===== src/rtl/alu_operand_feeder.sv =====
// alu_operand_feeder: sequences one host command into a byte-serial ALU.
// It sends operand A, then operand B, waits for the ALU to answer, captures the
// low and high result bytes and holds the 16-bit result until the host takes it.
// Optional feature: define ALU_FEEDER_TIMEOUT_EN to abort a command whose ALU
// answer does not arrive within TIMEOUT_CYCLES WAIT cycles (res_err=1, res_data=0).
module alu_operand_feeder #(
  parameter int TIMEOUT_CYCLES = 64
) (
  input  logic        clk,
  input  logic        rst,
  input  logic        cmd_valid,
  output logic        cmd_ready,
  input  logic [1:0]  cmd_op,
  input  logic [7:0]  cmd_a,
  input  logic [7:0]  cmd_b,
  output logic [1:0]  alu_op,
  output logic [7:0]  alu_in,
  output logic        alu_valid,
  input  logic [7:0]  alu_o,
  input  logic        alu_ready,
  output logic        res_valid,
  input  logic        res_ready,
  output logic [15:0] res_data,
  output logic        res_err
);

  typedef enum logic [2:0] {
    IDLE   = 3'd0,
    SEND_A = 3'd1,
    SEND_B = 3'd2,
    WAIT   = 3'd3,
    CAP_HI = 3'd4,
    DONE   = 3'd5
  } state_t;

  state_t      state;
  state_t      state_nxt;
  logic [7:0]  a_q;
  logic [7:0]  b_q;
  logic [1:0]  op_q;
  logic [15:0] data_q;
  logic        accept;
  logic        timeout_hit;

  assign accept = (state == IDLE) && cmd_valid;

`ifdef ALU_FEEDER_TIMEOUT_EN
  localparam int CNT_W = ($clog2(TIMEOUT_CYCLES + 1) > 8) ? $clog2(TIMEOUT_CYCLES + 1) : 8;

  logic [CNT_W-1:0] tmo_cnt;
  logic             err_q;

  // WAIT-cycle counter: cleared on the way into WAIT, counts every WAIT cycle.
  always_ff @(posedge clk or posedge rst) begin
    if (rst) begin
      tmo_cnt <= '0;
    end else if (state == SEND_B) begin
      tmo_cnt <= '0;
    end else if (state == WAIT) begin
      tmo_cnt <= tmo_cnt + 1'b1;
    end
  end

  // The final allowed WAIT cycle is the one where the counter shows TIMEOUT_CYCLES-1.
  assign timeout_hit = (state == WAIT) && !alu_ready &&
                       (tmo_cnt == CNT_W'(TIMEOUT_CYCLES - 1));

  // Error flag: cleared when a command is accepted, set when it is aborted.
  always_ff @(posedge clk or posedge rst) begin
    if (rst) begin
      err_q <= 1'b0;
    end else if (accept) begin
      err_q <= 1'b0;
    end else if (timeout_hit) begin
      err_q <= 1'b1;
    end
  end

  assign res_err = err_q;
`else
  assign timeout_hit = 1'b0;
  assign res_err     = 1'b0;
`endif

  // State register.
  always_ff @(posedge clk or posedge rst) begin
    if (rst) begin
      state <= IDLE;
    end else begin
      state <= state_nxt;
    end
  end

  // Next-state logic; alu_ready only matters while waiting for the ALU.
  always_comb begin
    state_nxt = state;
    case (state)
      IDLE:    if (cmd_valid) state_nxt = SEND_A;
      SEND_A:  state_nxt = SEND_B;
      SEND_B:  state_nxt = WAIT;
      WAIT: begin
        if (alu_ready)        state_nxt = CAP_HI;
        else if (timeout_hit) state_nxt = DONE;
      end
      CAP_HI:  state_nxt = DONE;
      DONE:    if (res_ready) state_nxt = IDLE;
      default: state_nxt = IDLE;
    endcase
  end

  // Outputs decoded from the state; operand bus is zero when not qualified.
  always_comb begin
    cmd_ready = (state == IDLE);
    alu_valid = 1'b0;
    alu_in    = 8'h00;
    res_valid = (state == DONE);
    case (state)
      SEND_A: begin
        alu_valid = 1'b1;
        alu_in    = a_q;
      end
      SEND_B: begin
        alu_valid = 1'b1;
        alu_in    = b_q;
      end
      default: ;
    endcase
  end

  // Operand latches: only observed in SEND_A/SEND_B, so no reset is needed.
  always_ff @(posedge clk) begin
    if (accept) begin
      a_q <= cmd_a;
      b_q <= cmd_b;
    end
  end

  // Op code and result registers; the result only changes in WAIT/CAP_HI.
  always_ff @(posedge clk or posedge rst) begin
    if (rst) begin
      op_q   <= 2'b00;
      data_q <= 16'h0000;
    end else begin
      if (accept) begin
        op_q <= cmd_op;
      end
      if ((state == WAIT) && alu_ready) begin
        data_q[7:0] <= alu_o;
      end else if (timeout_hit) begin
        data_q <= 16'h0000;
      end else if (state == CAP_HI) begin
        data_q[15:8] <= alu_o;
      end
    end
  end

  assign alu_op   = op_q;
  assign res_data = data_q;

endmodule


===== config.mk =====
export PLATFORM = ihp-sg13g2
export DESIGN_NAME = alu_operand_feeder
export DESIGN_NICKNAME = d
export VERILOG_FILES = /design/src/rtl/alu_operand_feeder.sv
export SDC_FILE = /design/constraint.sdc
export NUM_CORES = 1
export LEC_CHECK = 0
export BUFFER_PORTS_ARGS = -buffer_cell sg13g2_buf_2
export CAP_MARGIN = 40
export CORE_MARGIN = 24
export CORE_UTILIZATION = 50
export CTS_CLUSTER_SIZE = 5
export DETAILED_ROUTE_END_ITERATION = 8
export HOLD_SLACK_MARGIN = 0.06
export PLACE_DENSITY = 0.93
export SYNTH_ARGS = -nofsm -noshare
export SYNTH_HDL_FRONTEND = slang
export SYNTH_SLANG_ARGS = --single-unit

===== constraint.sdc =====
create_clock -name clk -period 1.2 [get_ports clk]
set_clock_uncertainty 0.1 [all_clocks]
set_input_delay 0.06 -clock clk [delete_from_list [all_inputs] [get_ports clk]]
set_output_delay 0.06 -clock clk [all_outputs]
set_load 0.02 [all_outputs]

===== ihp-sg13g2_excerpts/config.mk =====
# Some lines of ihp-sg13g2/config.mk
# The design's config.mk overrides what is set with ?=.
export DONT_USE_CELLS += \
sg13g2_lgcp_1 \
sg13g2_sighold \
sg13g2_slgcp_1 \
sg13g2_dfrbp_2
export CORE_MARGIN ?= 17.5
export PLACE_DENSITY ?= 0.65
export MIN_ROUTING_LAYER    ?= Metal2
export MAX_ROUTING_LAYER    ?= Metal5

===== ihp-sg13g2_excerpts/tech.lef =====
# Some lines of ihp-sg13g2/lef/sg13g2_tech.lef
LAYER Metal2
  TYPE ROUTING ;
  DIRECTION VERTICAL ;
  PITCH 0.48 ;
  WIDTH 0.20 ;
END Metal2
LAYER Metal3
  TYPE ROUTING ;
  DIRECTION HORIZONTAL ;
  PITCH 0.42 ;
  WIDTH 0.20 ;
END Metal3
LAYER Metal4
  TYPE ROUTING ;
  DIRECTION VERTICAL ;
  PITCH 0.48 ;
  WIDTH 0.20 ;
END Metal4
LAYER Metal5
  TYPE ROUTING ;
  DIRECTION HORIZONTAL ;
  PITCH 0.42 ;
  WIDTH 0.20 ;
END Metal5
# Some lines of ihp-sg13g2/lef/sg13g2_stdcell.lef
SITE CoreSite
  CLASS CORE ;
  SIZE 0.48 BY 3.78 ;
END CoreSite

===== ihp-sg13g2_excerpts/setRC.tcl =====
# Some lines of ihp-sg13g2/setRC.tcl
# kohm/um and pF/um, for estimates until the routed wires are extracted.
set_layer_rc -layer Metal2 -resistance 2.53519E-03 -capacitance 1.69121E-04
set_layer_rc -layer Metal3 -resistance 1.54329E-03 -capacitance 1.82832E-04
set_layer_rc -layer Metal4 -resistance 6.31424E-04 -capacitance 1.66454E-04
set_layer_rc -layer Metal5 -resistance 6.84051E-04 -capacitance 8.57431E-05
set_wire_rc -signal -resistance 2.07259E-03 -capacitance 1.73072E-04
set_wire_rc -clock -resistance 2.48603E-03 -capacitance 1.44812E-04

===== ihp-sg13g2_excerpts/cells.lib =====
/* An excerpt, not the whole library; the values are those that the flow read. It holds, for a
   selection of cell families, the type with the most instances after synthesis of the first run.
   Some cells of the worst setup path after layout of the first run are included. Some of that
   path's arcs have their delay table, with only the index points near the path's slews and loads.
   Of an arc's conditions, only those that set its delay on the path are kept. Everything else is
   left out. */
/* ihp-sg13g2/lib/sg13g2_stdcell_typ_1p20V_25C.lib */
library (sg13g2_stdcell_typ_1p20V_25C) {
  delay_model : table_lookup;
  capacitive_load_unit (1,pf);
  leakage_power_unit : "1pW";
  time_unit : "1ns";
  voltage_unit : "1V";
  input_threshold_pct_fall : 50;
  input_threshold_pct_rise : 50;
  nom_temperature : 25;
  nom_voltage : 1.2;
  output_threshold_pct_fall : 50;
  output_threshold_pct_rise : 50;
  slew_lower_threshold_pct_fall : 20;
  slew_lower_threshold_pct_rise : 20;
  slew_upper_threshold_pct_fall : 80;
  slew_upper_threshold_pct_rise : 80;
  operating_conditions (sg13g2_stdcell_typ_1p20V_25C) {
    process : 1;
    temperature : 25;
    voltage : 1.2;
  }
  lu_table_template (TIMING_DELAY_7x7ds1) {
    variable_1 : input_net_transition;
    variable_2 : total_output_net_capacitance;
  }
  cell (sg13g2_a22oi_1) {
    area : 10.8486;
    cell_leakage_power : 138.865;
    pin (Y) {
      direction : "output";
      function : "!((A1*A2)+(B1*B2))";
      max_capacitance : 0.3;
      timing () {
        related_pin : "B1";
        timing_sense : negative_unate;
        timing_type : combinational;
        when : "(A1 * !A2)";
        cell_fall (TIMING_DELAY_7x7ds1) {
          index_1 ("0.0186, 0.0966");
          index_2 ("0.001, 0.0234");
          values ( \
            "0.0392895, 0.132523", \
            "0.0650739, 0.169775" \
          );
        }
      }
    }
    pin (A1) {
      direction : "input";
      capacitance : 0.00310361;
    }
    pin (A2) {
      direction : "input";
      capacitance : 0.00309569;
    }
    pin (B1) {
      direction : "input";
      capacitance : 0.00303787;
    }
    pin (B2) {
      direction : "input";
      capacitance : 0.00301539;
    }
  }
  cell (sg13g2_buf_2) {
    area : 9.072;
    pin (X) {
      direction : "output";
      function : "A";
      max_capacitance : 0.6;
      timing () {
        related_pin : "A";
        timing_sense : positive_unate;
        timing_type : combinational;
        cell_rise (TIMING_DELAY_7x7ds1) {
          index_1 ("0.0186, 0.0966");
          index_2 ("0.001, 0.0468");
          values ( \
            "0.0560683, 0.126202", \
            "0.0935084, 0.164723" \
          );
        }
      }
    }
    pin (A) {
      direction : "input";
      capacitance : 0.00261926;
    }
  }
  cell (sg13g2_buf_4) {
    area : 14.5152;
    pin (X) {
      direction : "output";
      function : "A";
      max_capacitance : 1.2;
      timing () {
        related_pin : "A";
        timing_sense : positive_unate;
        timing_type : combinational;
        cell_rise (TIMING_DELAY_7x7ds1) {
          index_1 ("0.0186, 0.0966, 0.174");
          index_2 ("0.001, 0.0936");
          values ( \
            "0.0708627, 0.146472", \
            "0.112562, 0.189354", \
            "0.142069, 0.221334" \
          );
        }
      }
    }
    pin (A) {
      direction : "input";
      capacitance : 0.00370215;
    }
  }
  cell (sg13g2_dfrbpq_1) {
    area : 48.9888;
    cell_leakage_power : 510.516;
    pin (Q) {
      direction : "output";
      function : "IQ";
      max_capacitance : 0.3;
    }
    pin (CLK) {
      direction : "input";
      capacitance : 0.00276968;
    }
    pin (D) {
      direction : "input";
      capacitance : 0.00141962;
    }
    pin (RESET_B) {
      direction : "input";
      capacitance : 0.00508666;
    }
    ff (IQ,IQN) {
      clear : "RESET_B'";
      clocked_on : "CLK";
      next_state : "D";
    }
  }
  cell (sg13g2_dfrbpq_2) {
    area : 50.8032;
    pin (Q) {
      direction : "output";
      function : "IQ";
      max_capacitance : 0.6;
      timing () {
        related_pin : "CLK";
        timing_sense : non_unate;
        timing_type : rising_edge;
        cell_rise (TIMING_DELAY_7x7ds1) {
          index_1 ("0.0186, 0.0966, 0.174");
          index_2 ("0.001, 0.0468, 0.078");
          values ( \
            "0.167479, 0.239245, 0.282804", \
            "0.205028, 0.276785, 0.320311", \
            "0.230715, 0.302456, 0.345941" \
          );
        }
      }
    }
    pin (CLK) {
      direction : "input";
      capacitance : 0.00277906;
    }
    pin (D) {
      direction : "input";
      capacitance : 0.00142328;
    }
    pin (RESET_B) {
      direction : "input";
      capacitance : 0.00513072;
    }
    ff (IQ,IQN) {
      clear : "RESET_B'";
      clocked_on : "CLK";
      next_state : "D";
    }
  }
  cell (sg13g2_mux2_1) {
    area : 18.144;
    cell_leakage_power : 246.339;
    pin (X) {
      direction : "output";
      function : "(!S*A0)+(S*A1)";
      max_capacitance : 0.3;
    }
    pin (A0) {
      direction : "input";
      capacitance : 0.00278055;
    }
    pin (A1) {
      direction : "input";
      capacitance : 0.00288461;
    }
    pin (S) {
      direction : "input";
      capacitance : 0.00505031;
    }
  }
  cell (sg13g2_nor2_1) {
    area : 7.2576;
    cell_leakage_power : 82.9235;
    pin (Y) {
      direction : "output";
      function : "!(A+B)";
      max_capacitance : 0.3;
      timing () {
        related_pin : "B";
        timing_sense : negative_unate;
        timing_type : combinational;
        cell_rise (TIMING_DELAY_7x7ds1) {
          index_1 ("0.0186, 0.0966");
          index_2 ("0.001, 0.0234, 0.039");
          values ( \
            "0.0354437, 0.167884, 0.257977", \
            "0.0583183, 0.203188, 0.293381" \
          );
        }
      }
    }
    pin (A) {
      direction : "input";
      capacitance : 0.00304068;
    }
    pin (B) {
      direction : "input";
      capacitance : 0.00291906;
    }
  }
  cell (sg13g2_nor2b_2) {
    area : 12.7008;
    pin (Y) {
      direction : "output";
      function : "!(A+!B_N)";
      max_capacitance : 0.6;
      timing () {
        related_pin : "B_N";
        timing_sense : positive_unate;
        timing_type : combinational;
        cell_rise (TIMING_DELAY_7x7ds1) {
          index_1 ("0.0186, 0.0966");
          index_2 ("0.001, 0.0468");
          values ( \
            "0.0785573, 0.213982", \
            "0.116584, 0.252127" \
          );
        }
      }
    }
    pin (A) {
      direction : "input";
      capacitance : 0.00567165;
    }
    pin (B_N) {
      direction : "input";
      capacitance : 0.00268047;
    }
  }
}

Cells and area after synthesis of the first run, for the excerpt's cell types
instances and area
  cell                           number  total area (um^2)
  dfrbpq_1                       37      1812.6
  mux2_1                         34      616.9
  nor2_1                         12      87.1
  a22oi_1                        8       86.8
  types not in the excerpt (18)  25      290.3
  total                          116     2893.7

Slew, load and delay along the final worst setup path of the first run
Extracted parasitics: loads include the wires, and delays are computed at the effective capacitance, not at the whole load.

start of the path
  path type = flip-flop to output port
  clock arrival at the launching flip-flop = 0.2139 ns

arc by arc
  cell      arc     transitions  wire delay to the input (ns)  slew at the input (ns)  load capacitance (pF)  arc delay (ns)
  dfrbpq_2  CLK->Q  rise->rise   0.0000                        0.0380                  0.0341                 0.2285
  nor2b_2   B_N->Y  rise->rise   0.0004                        0.0798                  0.0140                 0.1466
  buf_4     A->X    rise->rise   0.0001                        0.0767                  0.0358                 0.1305
  a22oi_1   B1->Y   rise->fall   0.0005                        0.0522                  0.0039                 0.0630
  nor2_1    B->Y    fall->rise   0.0000                        0.0536                  0.0048                 0.0691
  buf_2     A->X    rise->rise   0.0000                        0.0650                  0.0302                 0.1230

end of the path
  data arrival time = 0.9765 ns
  required time = 1.0400 ns
  path slack = 0.0635 ns

==> impl_metrics.csv, run 1 <==
group,metric,value,unit
drt,wire_per_inst,26.82,um
sta,hold_viol,0,
placement,hpwl,4.743,mm
pwr,cellPowerDensity,1225,mW/mm^2
grt,grt_max_degree,9,
sta,setup_tns,0,ns
synthesis,ys_types,22,
drt,num_vias,1242,
worst_setup_path,arrival,0.98,ns
clock_network,numClockSinks,37,
die,initial_core_util,53.13,%
sta,fmax,879.9,MHz
drt,wl_metal4,95,um
cells_and_area,final.fill_count,206,
worst_setup_path,setup.worst_path.start_class,"flip-flop",
cells_and_area,drive_above_1_share,32.92,%
sta,drv_fanout,0,
sta,setup_ws,0.06350,ns
outcome,status,"complete, no violations",
die,die_w,124.1,um
die,die_h,124.1,um
cells_and_area,antenna_cells,0,
sta,rsz0062_at_grt,"no",
die,fp.coreArea,0.005447,mm^2
worst_setup_path,path_max_fanout,8,
worst_setup_path,required,1.04,ns
drt,vias_per_cell,5.175,
drt,wl,6.437,mm
worst_setup_path,worstSetupPathType,"flip-flop to primary output",
cells_and_area,finalCoreUtilization,76.75,%
cells_and_area,nNetsFinal,270,
placement,gp_congestion,0.4994,
synthesis,seq_area_frac_synth,62.64,%
cells_and_area,syn_to_final_growth,44.45,%
clock_network,clockBufferDepth,2,
drt,metal2Wirelength,3.993,mm
die,die-area,0.01540,mm^2
drt,drt_iter0_drc,50,
sta,maxSlewViolCount,0,
grt,grt_pass1_vias,1330,
drt,drtPass1Iterations,4,
die,rows,19,
clock_network,htree_levels,3,
die,tap_cells,0,
sta,setup_viol,0,
grt,grtUsageTotal,5.749,%
synthesis,syn_inst,116,
drt,wl_metal3,2.348,mm
worst_setup_path,setup.worst_path.end_class,"primary output",
placement,place.port_buffers,59,
clock_network,cts-buffers-inserted,9,
drt,drc,0,
sta,worstMarginPinSlew,0.2089,ns
sta,period_needed,1.136,ns
min_path,min_path_type,"input pin to asynchronous set/reset pin",
synthesis,ys_warn_count,1,
drt,ant_nets,0,
placement,dp_worst_setup_slack,0.1226,ns
grt,antenna_found_initial,0,
clock_network,cts_root_buf,"buf_4",
pwr,peakVddDrop,12340,uV
synthesis,syn_avg_cell_area,24.95,um^2
pwr,p_leak,119.0,nW
grt,grt_pass1_wl,9.475,mm
grt,grt-ovfl-total,0,
clock_network,cts_tree,"built",
run,drv_cap,0,
sta,relSlewSlack,91.67,%
synthesis,synth_seq_cells,37,
clock_network,clk_pin_slew,0.04,ns
sta,period_share,94.71,%
clock_network,clk_latency,0.21,ns
synthesis,synthesis.area,0.002894,mm^2
die,pin_count,61,
[power by group]
part	switching, mW	internal [mW]
combinational	0.864	0.907
sequential	0.259	2.53
clock	0.275	0.282
total	1.40	3.72
[routing by layer]
layer   GRT usage, %  vias up  part of all wire [%]
Metal1             -      663                     -
Metal2         16.39      560                    62
Metal3         7.662       19                    36
Metal4             0        0                   1.5
Metal5             0        -                     0
[registers in the layout (all words and copies together) (netlist names)]
register / count
res_data: 16
a_q: 8
b_q: 8
state: 3
alu_op: 2
[cells in the mapped netlist]
| cell type | number | area [um^2] |
|---|---|---|
| nor2_2 | 1 | 10.89 |
| nor3_1 | 1 | 9.072 |
| a21oi_1 | 1 | 9.072 |
| tielo | 1 | 7.258 |
| a22oi_1 | 8 | 86.79 |
| dfrbpq_1 | 37 | 1813 |
| nor2b_1 | 2 | 18.14 |
| nand2b_1 | 2 | 18.14 |
| a21o_1 | 1 | 12.70 |
| nand2_2 | 2 | 21.77 |
| buf_16 | 1 | 45.36 |
| tiehi | 1 | 7.258 |
| mux2_1 | 34 | 616.9 |
| o21ai_1 | 1 | 9.072 |
| nand2_1 | 1 | 7.258 |
| nor2_1 | 12 | 87.09 |
| buf_1 | 3 | 21.77 |
| nand3_1 | 1 | 9.072 |
| buf_8 | 2 | 47.17 |
| inv_1 | 2 | 10.89 |
| and2_1 | 1 | 9.072 |
| nor3_2 | 1 | 16.33 |
[final timing paths]
kind / from / end / slack, ns / depth (start not counted)
worst max-delay path: state[0] / alu_in[0] / 0.06 / 5
worst min-delay path: rst / alu_op[1] / 0.09 / 2
worst max register to register: state[1] / res_data[5] / 0.11 / 5
min in group clk: res_data[7] / res_data[7] / 0.22 / 1
max in group asynchronous: rst / res_data[7] / 0.63 / 3
worst min register to register: res_data[7] / res_data[7] / 0.22 / 1
[stage by stage]
stage	cell area (um^2)	hold slack, ns	instances	power (mW)
floorplan	3003	0.08919	131	3.845
global placement	3505	0.1518	195	4.382
detailed placement	3505	0.1536	195	4.435
CTS	4140	0.09212	236	5.083
global route	4180	0.09735	240	5.352
finish	4180	0.08816	240	5.119
[worst max-delay path, stage by stage, from the launching register on]
cell	delay [ns]
dfrbpq_2	0.23
nor2b_2	0.15
buf_4	0.13
a22oi_1	0.06
nor2_1	0.07
buf_2	0.12
[placed cells by master, fill, tap and decap left out, types with 5 or more instances in the layout]
cell type	synthesis	layout
a22oi_1	8	8
buf_1	3	12
buf_2	0	60
buf_4	0	11
dfrbpq_1	37	35
dlygate4sd3_1	0	29
inv_1	2	5
mux2_1	34	34
nor2_1	12	12
tiehi	1	16
[area by class of cell]
| class | count | area [um^2] | area share (%) |
|---|---|---|---|
| Sequential cell | 37 | 1816 | 43.45 |
| Clock inverter | 3 | 16.33 | 0.3906 |
| Clock buffer | 9 | 130.6 | 3.125 |
| Multi-Input combinational cell | 69 | 948.9 | 22.70 |
| Tie cell | 17 | 123.4 | 2.951 |
| Inverter | 2 | 10.89 | 0.2604 |
| Timing Repair Buffer | 103 | 1134 | 27.13 |
[logic make-up after synthesis]
logic type             share of synthesized area (%)
flip-flops                                     62.64
other                                         0.5016
AO/OA/AOI/OAI                                  4.065
multiplexers                                   21.32
buffers and inverters                          4.326
AND/OR/NAND/NOR                                7.148
[repair_timing]
action,CTS,global route
pin swaps,0,0
hold buffers,29,0
endpoints found under the setup margin,9,7
setup buffers,0,4
resized for setup,6,2
cloned,0,0
hold endpoints to repair,37,0
(Power assumes the default switching activity.)
==> inputs of run 2 (changes only) <==
--- a/config.mk
+++ b/config.mk
@@ -5,10 +5,12 @@
 export SDC_FILE = /design/constraint.sdc
 export NUM_CORES = 1
 export LEC_CHECK = 0
+export ABC_AREA = 1
+export ABC_CLOCK_PERIOD_IN_PS = 1200
 export BUFFER_PORTS_ARGS = -buffer_cell sg13g2_buf_2
 export CAP_MARGIN = 40
 export CORE_MARGIN = 24
-export CORE_UTILIZATION = 50
+export CORE_UTILIZATION = 51
 export CTS_CLUSTER_SIZE = 5
 export DETAILED_ROUTE_END_ITERATION = 8
 export HOLD_SLACK_MARGIN = 0.06
==> run 2 against run 1 <==
  * Sequential power shrank 5%
  * Critical path depth rose by 1
  * Largest power group unchanged
  * Synthesized cell count rose by 70%
  * Combinational power down 5%
  * Utilization is 0.28 points lower
  * Global-route usage increased by 0.95 points
  * Cell count is 38% higher
  * Register-to-register slack got worse by 0.06 ns
  * Design area up 8.2%
  * Power fell by 4.4%
  * Clock-buffer cell count unchanged
  * Critical path type is now flip-flop to flip-flop
  * Largest cell class unchanged
==> impl_metrics.csv, run 2 <==
group,metric,value,unit
placement,place.port_buffers,59,
drt,drc,0,
pwr,switching_share,30.11,%
clock_network,cts_root_buf,"buf_4",
cells_and_area,syn_to_final_growth,43.19,%
synthesis,synth_top_cell_by_area,"dfrbpq_1",
sta,period_needed,1.146,ns
outcome,status,"complete, no violations",
die,initial_core_util,53.40,%
pwr,p_int,3.419,mW
min_path,min_path_type,"flip-flop to flip-flop",
sta,fmax,872.3,MHz
pwr,switchingPower,1.473,mW
cells_and_area,mostFrequentLayoutCells,"buf_2 (63), inv_1 (44), nand2_1 (36)",
drt,drt_iter0_drc,48,
placement,dp_worst_setup_slack,0.07561,ns
cells_and_area,largest_register_ffs,16,
clock_network,clk_pin_slew,0.04,ns
synthesis,synth_seq_cells,37,
die,pin_count,61,
drt,ant_nets,0,
sta,relSlewSlack,89.60,%
sta,setup_ws,0.05363,ns
drt,drtPass1Iterations,4,
pwr,peakVddDrop,6542,uV
worst_setup_path,required,1.18,ns
drt,num_vias,1696,
drt,wire_per_inst,23.75,um
placement,gp_congestion,0.5212,
worst_setup_path,setup.worst_path.end_class,"flip-flop",
clock_network,numClockSinks,37,
grt,antenna_found_initial,0,
sta,worstMarginPinSlew,0.2607,ns
die,die_w,126.7,um
synthesis,ys.flop_type,"dfrbpq_1",
pwr,p_total,4.892,mW
clock_network,htree_levels,3,
cells_and_area,nNetsFinal,360,
clock_network,cts_tree,"built",
grt,grt_pass1_vias,1689,
sta,maxSlewViolCount,0,
pwr,p_comb_share,34.4,%
pwr,cellPowerDensity,1082,mW/mm^2
sta,setup_viol,0,
synthesis,synth_common_cells,"inv_1 (42), nand2_1 (38), dfrbpq_1 (37)",
worst_setup_path,r2r_slack,0.05,ns
cells_and_area,layout_commonest_cell,"buf_2",
pwr,seq_power_share,54.0,%
grt,grt-ovfl-total,0,
die,rows,20,
clock_network,cts-buffers-inserted,9,
synthesis,ys_types,21,
sta,hold_viol,0,
synthesis,synthTopCellsByArea,"dfrbpq_1 (57%), o21ai_1 (10%), nand2_1 (8.7%)",
pwr,clock_power_share,11.6,%
synthesis,seq_area_frac_synth,57.38,%
synthesis,synth.most_common_cell,"inv_1",
die,die-area,0.01605,mm^2
synthesis,ys_warn_count,1,
run,drv_cap,0,
placement,hpwl,5.153,mm
placement,place_area,0.003752,mm^2
worst_setup_path,arrival,1.13,ns
worst_setup_path,setup.worst_path.start_class,"flip-flop",
drt,wl,7.838,mm
die,die_h,126.7,um
synthesis,syn_inst,197,
cells_and_area,finalCoreUtilization,76.47,%
die,fp.coreArea,0.005915,mm^2
cells_and_area,antenna_cells,0,
synthesis,yosysTopAreaCellShare,57.38,%
grt,grt_pass1_wl,11.44,mm
sta,period_share,95.53,%
worst_setup_path,worstSetupPathType,"flip-flop to flip-flop",
sta,drv_fanout,0,
clock_network,clk_latency,0.22,ns
synthesis,synthesis.area,0.003159,mm^2
synthesis,syn_avg_cell_area,16.03,um^2
sta,setup_tns,0,ns
grt,grtUsageTotal,6.699,%
worst_setup_path,path_max_fanout,8,
cells_and_area,drive_above_1_share,27.88,%
pwr,p_leak,129.6,nW
grt,grt_max_degree,9,
drt,vias_per_cell,5.139,
sta,rsz0062_at_grt,"yes",
die,tap_cells,0,
clock_network,clockBufferDepth,2,
cells_and_area,final_area,0.004523,mm^2
-- run 2: cell count changes in the layout (fill, tap and decap cells not counted), sizes merged, moves of 8 or more --
cell,delta
inv,+41
o21ai,+34
mux2,-34
buf,+9
a22oi,-8
nand2,+39
a21oi,+8
-- run 2: kinds of logic after synthesis --
family	count (synthesis)	share of synthesized area, %
flops	37	57.38
buf+inv	50	13.27
other cells	2	0.4595
simple gates	64	16.26
compound gates	44	12.64
-- run 2: repair_timing --
action | in CTS | in global routing
endpoints found under the hold margin | 41 | 0
setup buffers | 2 | 8
hold buffers | 30 | 0
endpoints found under the setup margin | 7 | 24
resized for setup | 1 | 11
pin swaps | 2 | 5
gates cloned | 0 | 0
-- run 2: metrics by stage --
| step | hold WS [ns] | std cells |
|---|---|---|
| after floorplan | 0.06971 | 212 |
| after global placement | 0.1335 | 278 |
| after detailed placement | 0.1381 | 278 |
| after CTS | 0.1933 | 322 |
| after global routing | 0.2057 | 330 |
| final | 0.1915 | 330 |
-- run 2: layer usage --
metal | GRT usage, % | routed length, um
Metal2 | 19.12 | 4469
Metal4 | 0.1468 | 457
Metal5 | 0 | 0
Metal3 | 8.824 | 2910
-- run 2: layout make-up --
| cell class | instances | area [um^2] |
|---|---|---|
| multi-input combinational | 108 | 919.9 |
| fill | 225 | 1392 |
| inverter | 43 | 237.7 |
| sequential | 37 | 1818 |
| tie | 17 | 123.4 |
| clock inverter | 3 | 16.33 |
| clock buffer | 9 | 130.6 |
| timing repair buffer | 113 | 1277 |
-- run 2: power groups by stage --
stage | clock network [mW] | logic [mW] | registers (mW)
6_report | 0.568 | 1.68 | 2.64
5_1_grt | 0.629 | 1.84 | 2.68
4_1_cts | 0.570 | 1.55 | 2.62
3_5_place_dp | 0 | 1.46 | 2.64
3_3_place_gp | 0 | 1.41 | 2.62
2_1_floorplan | 0 | 0.823 | 2.74
-- run 2: final timing paths --
path / startpoint / end / depth (start not counted)
worst max-delay path: state[0] / res_data[1] / 6
worst min-delay path: a_q[5] / a_q[5] / 2
worst max register to register: state[0] / res_data[1] / 6
worst min register to register: a_q[5] / a_q[5] / 2
max in group asynchronous: rst / res_data[4] / 4
min in group asynchronous: rst / res_data[0] / 3
-- run 2: worst max-delay path, stage by stage, from the launching register on --
cell	delay, ns
dfrbpq_2	0.21
buf_1	0.08
nand2_1	0.06
nor2_1	0.13
nand2_2	0.16
buf_2	0.15
o21ai_1	0.12
==> inputs of run 3 (changes only) <==
--- a/config.mk
+++ b/config.mk
@@ -7,14 +7,14 @@
 export LEC_CHECK = 0
 export ABC_AREA = 1
 export ABC_CLOCK_PERIOD_IN_PS = 1200
-export BUFFER_PORTS_ARGS = -buffer_cell sg13g2_buf_2
 export CAP_MARGIN = 40
 export CORE_MARGIN = 24
-export CORE_UTILIZATION = 51
+export CORE_UTILIZATION = 55
 export CTS_CLUSTER_SIZE = 5
 export DETAILED_ROUTE_END_ITERATION = 8
+export DONT_BUFFER_PORTS = 1
 export HOLD_SLACK_MARGIN = 0.06
-export PLACE_DENSITY = 0.93
+export PLACE_DENSITY = 0.86
 export SYNTH_ARGS = -nofsm -noshare
 export SYNTH_HDL_FRONTEND = slang
 export SYNTH_SLANG_ARGS = --single-unit
==> run 3 against run 2 <==
  * Sequential power grew 6%
  * Cell count fell by 17%
  * Via count shrank 17%
  * Power fell by 8.3%
  * Fmax increased by 1.4%
  * Non-clock buffer count is 57 lower
  * Utilization shrank 3.5 points
  * Register-to-register slack improved by 0.04 ns
  * Largest cell class unchanged
  * Largest power group unchanged
==> impl_metrics.csv, run 3 (synthesis results as in run 2) <==
group,metric,value,unit
drt,ant_nets,0,
worst_setup_path,critPathLaunch,"state[2]",
cells_and_area,syn_to_final_growth,24.99,%
die,initial_core_util,58.36,%
cells_and_area,instances_no_fill,273,
clock_network,clk_pin_slew,0.04,ns
placement,hpwl,4.684,mm
sta,rsz0062_at_grt,"yes",
worst_setup_path,worstSetupPathType,"flip-flop to primary output",
clock_network,cts_tree,"built",
drt,wl,6.319,mm
placement,dp_worst_setup_slack,0.1288,ns
min_path,min_path_type,"flip-flop to flip-flop",
worst_setup_path,cp_slowest_cell,"o21ai_1",
cells_and_area,antenna_cells,0,
clock_network,cts_root_buf,"buf_4",
worst_setup_path,required,1.04,ns
cells_and_area,layout_commonest_cell,"inv_1",
min_path,min_from,"b_q[2]",
cells_and_area,final_area,0.003948,mm^2
placement,dp_cells,227,
worst_setup_path,crit_family,"compound AO/OA/AOI/OAI gates",
grt,grt_max_degree,9,
grt,antenna_found_initial,0,
die,rows,19,
placement,place_area,0.003248,mm^2
pwr,p_leak,117.9,nW
die,fp.coreArea,0.005412,mm^2
cells_and_area,nNetsFinal,303,
drt,num_vias,1416,
die,die-area,0.01532,mm^2
worst_setup_path,critical-path-max-stage-delay,0.26,ns
worst_setup_path,arrival,0.97,ns
sta,relSlewSlack,88.11,%
die,die_w,123.8,um
die,tap_cells,0,
sta,drv_fanout,0,
drt,vias_per_cell,5.187,
sta,setup_ws,0.06991,ns
cells_and_area,mostFrequentLayoutCells,"inv_1 (45), nand2_1 (38), o21ai_1 (35), dfrbpq_1 (35), dlygate4sd3_1 (30)",
sta,maxSlewViolCount,0,
sta,setup_viol,0,
drt,wire_per_inst,23.15,um
drt,drt_iter0_drc,56,
worst_setup_path,path_buf_inv,1,
grt,grt-ovfl-total,0,
sta,fmax,884.9,MHz
worst_setup_path,setup.worst_path.end_class,"primary output",
grt,grt_pass1_wl,9.806,mm
clock_network,clk_latency,0.22,ns
cells_and_area,multi_input_area,912.6,um^2
sta,worstMarginPinSlew,0.2980,ns
worst_setup_path,timing.rr.start,"state[2]",
clock_network,clockBufferDepth,2,
cells_and_area,final.fill_count,252,
pwr,cellPowerDensity,1137,mW/mm^2
drt,drtPass1Iterations,4,
clock_network,htree_levels,3,
die,die_h,123.8,um
outcome,status,"complete, no violations",
clock_network,cts-buffers-inserted,9,
clock_network,numClockSinks,37,
worst_setup_path,crit_path_cell_trace,"nor2_2 -> nand2_2 -> buf_4 -> o21ai_1",
sta,period_needed,1.130,ns
grt,grtUsageTotal,5.852,%
worst_setup_path,setup.worst_path.start_class,"flip-flop",
drt,drc,0,
sta,period_share,94.17,%
run,drv_cap,0,
sta,whs,0.1897,ns
cells_and_area,finalCoreUtilization,72.95,%
cells_and_area,largest_register_ffs,16,
die,pin_count,61,
pwr,peakVddDrop,7212,uV
cells_and_area,regArea,0.001816,mm^2
placement,place.port_buffers,0,
worst_setup_path,path_max_fanout,6,
grt,grt_pass1_vias,1457,
sta,setup_tns,0,ns
cells_and_area,drive_above_1_share,9.890,%
pwr,p_total,4.488,mW
placement,gp_congestion,0.5159,
sta,hold_viol,0,
## run 3: cell types whose count changed in the layout (fill, tap and decap cells not counted), sizes merged
cell  delta
buf     -57
## run 3: final timing paths
check                              endpoint  slack (ns)  cells after the start
worst max-delay path              alu_in[0]        0.07                      4
worst min-delay path                 b_q[2]        0.19                      2
worst max register to register       b_q[1]        0.09                      7
worst min register to register       b_q[2]        0.19                      2
max in group asynchronous       res_data[0]        0.35                      3
min in group asynchronous         alu_op[0]        0.38                      2
## run 3: cell type report
| class | count | share of cell area, % |
|---|---|---|
| inverters | 43 | 5.974 |
| clock buffers | 9 | 3.309 |
| clock inverters | 3 | 0.4136 |
| tie cells | 17 | 3.125 |
| multi-input cells | 108 | 23.12 |
| flip-flops and latches | 37 | 46.00 |
| repair buffers | 56 | 18.06 |
## run 3: repair_timing
action,4_1_cts,5_1_grt
setup buffers,3,1
setup endpoints to repair,7,19
gates cloned,0,0
endpoints found under the hold margin,41,0
gates resized for setup,3,5
pin swaps,3,2
hold buffers,30,0
## run 3: power by group
group | switching (mW) | internal, mW
registers | 0.385 | 2.43
clock network | 0.273 | 0.282
logic | 0.662 | 0.457
total | 1.32 | 3.17
## run 3: tightest hold or removal path: cells and delay by family, from the launching register on
family	cells	cell delay [ns]
flip-flops	1	0.18
AND/OR/NAND/NOR	1	0.04
AO/OA/AOI/OAI	1	0.04
## run 3: layer usage
layer	GRT usage (%)	routed length, um	part of all wire (%)	up-vias
Metal1	-	-	-	759
Metal2	15.93	3636	58	631
Metal3	8.394	2565	41	26
Metal4	0	117	1.9	0
Metal5	0	0	0	-
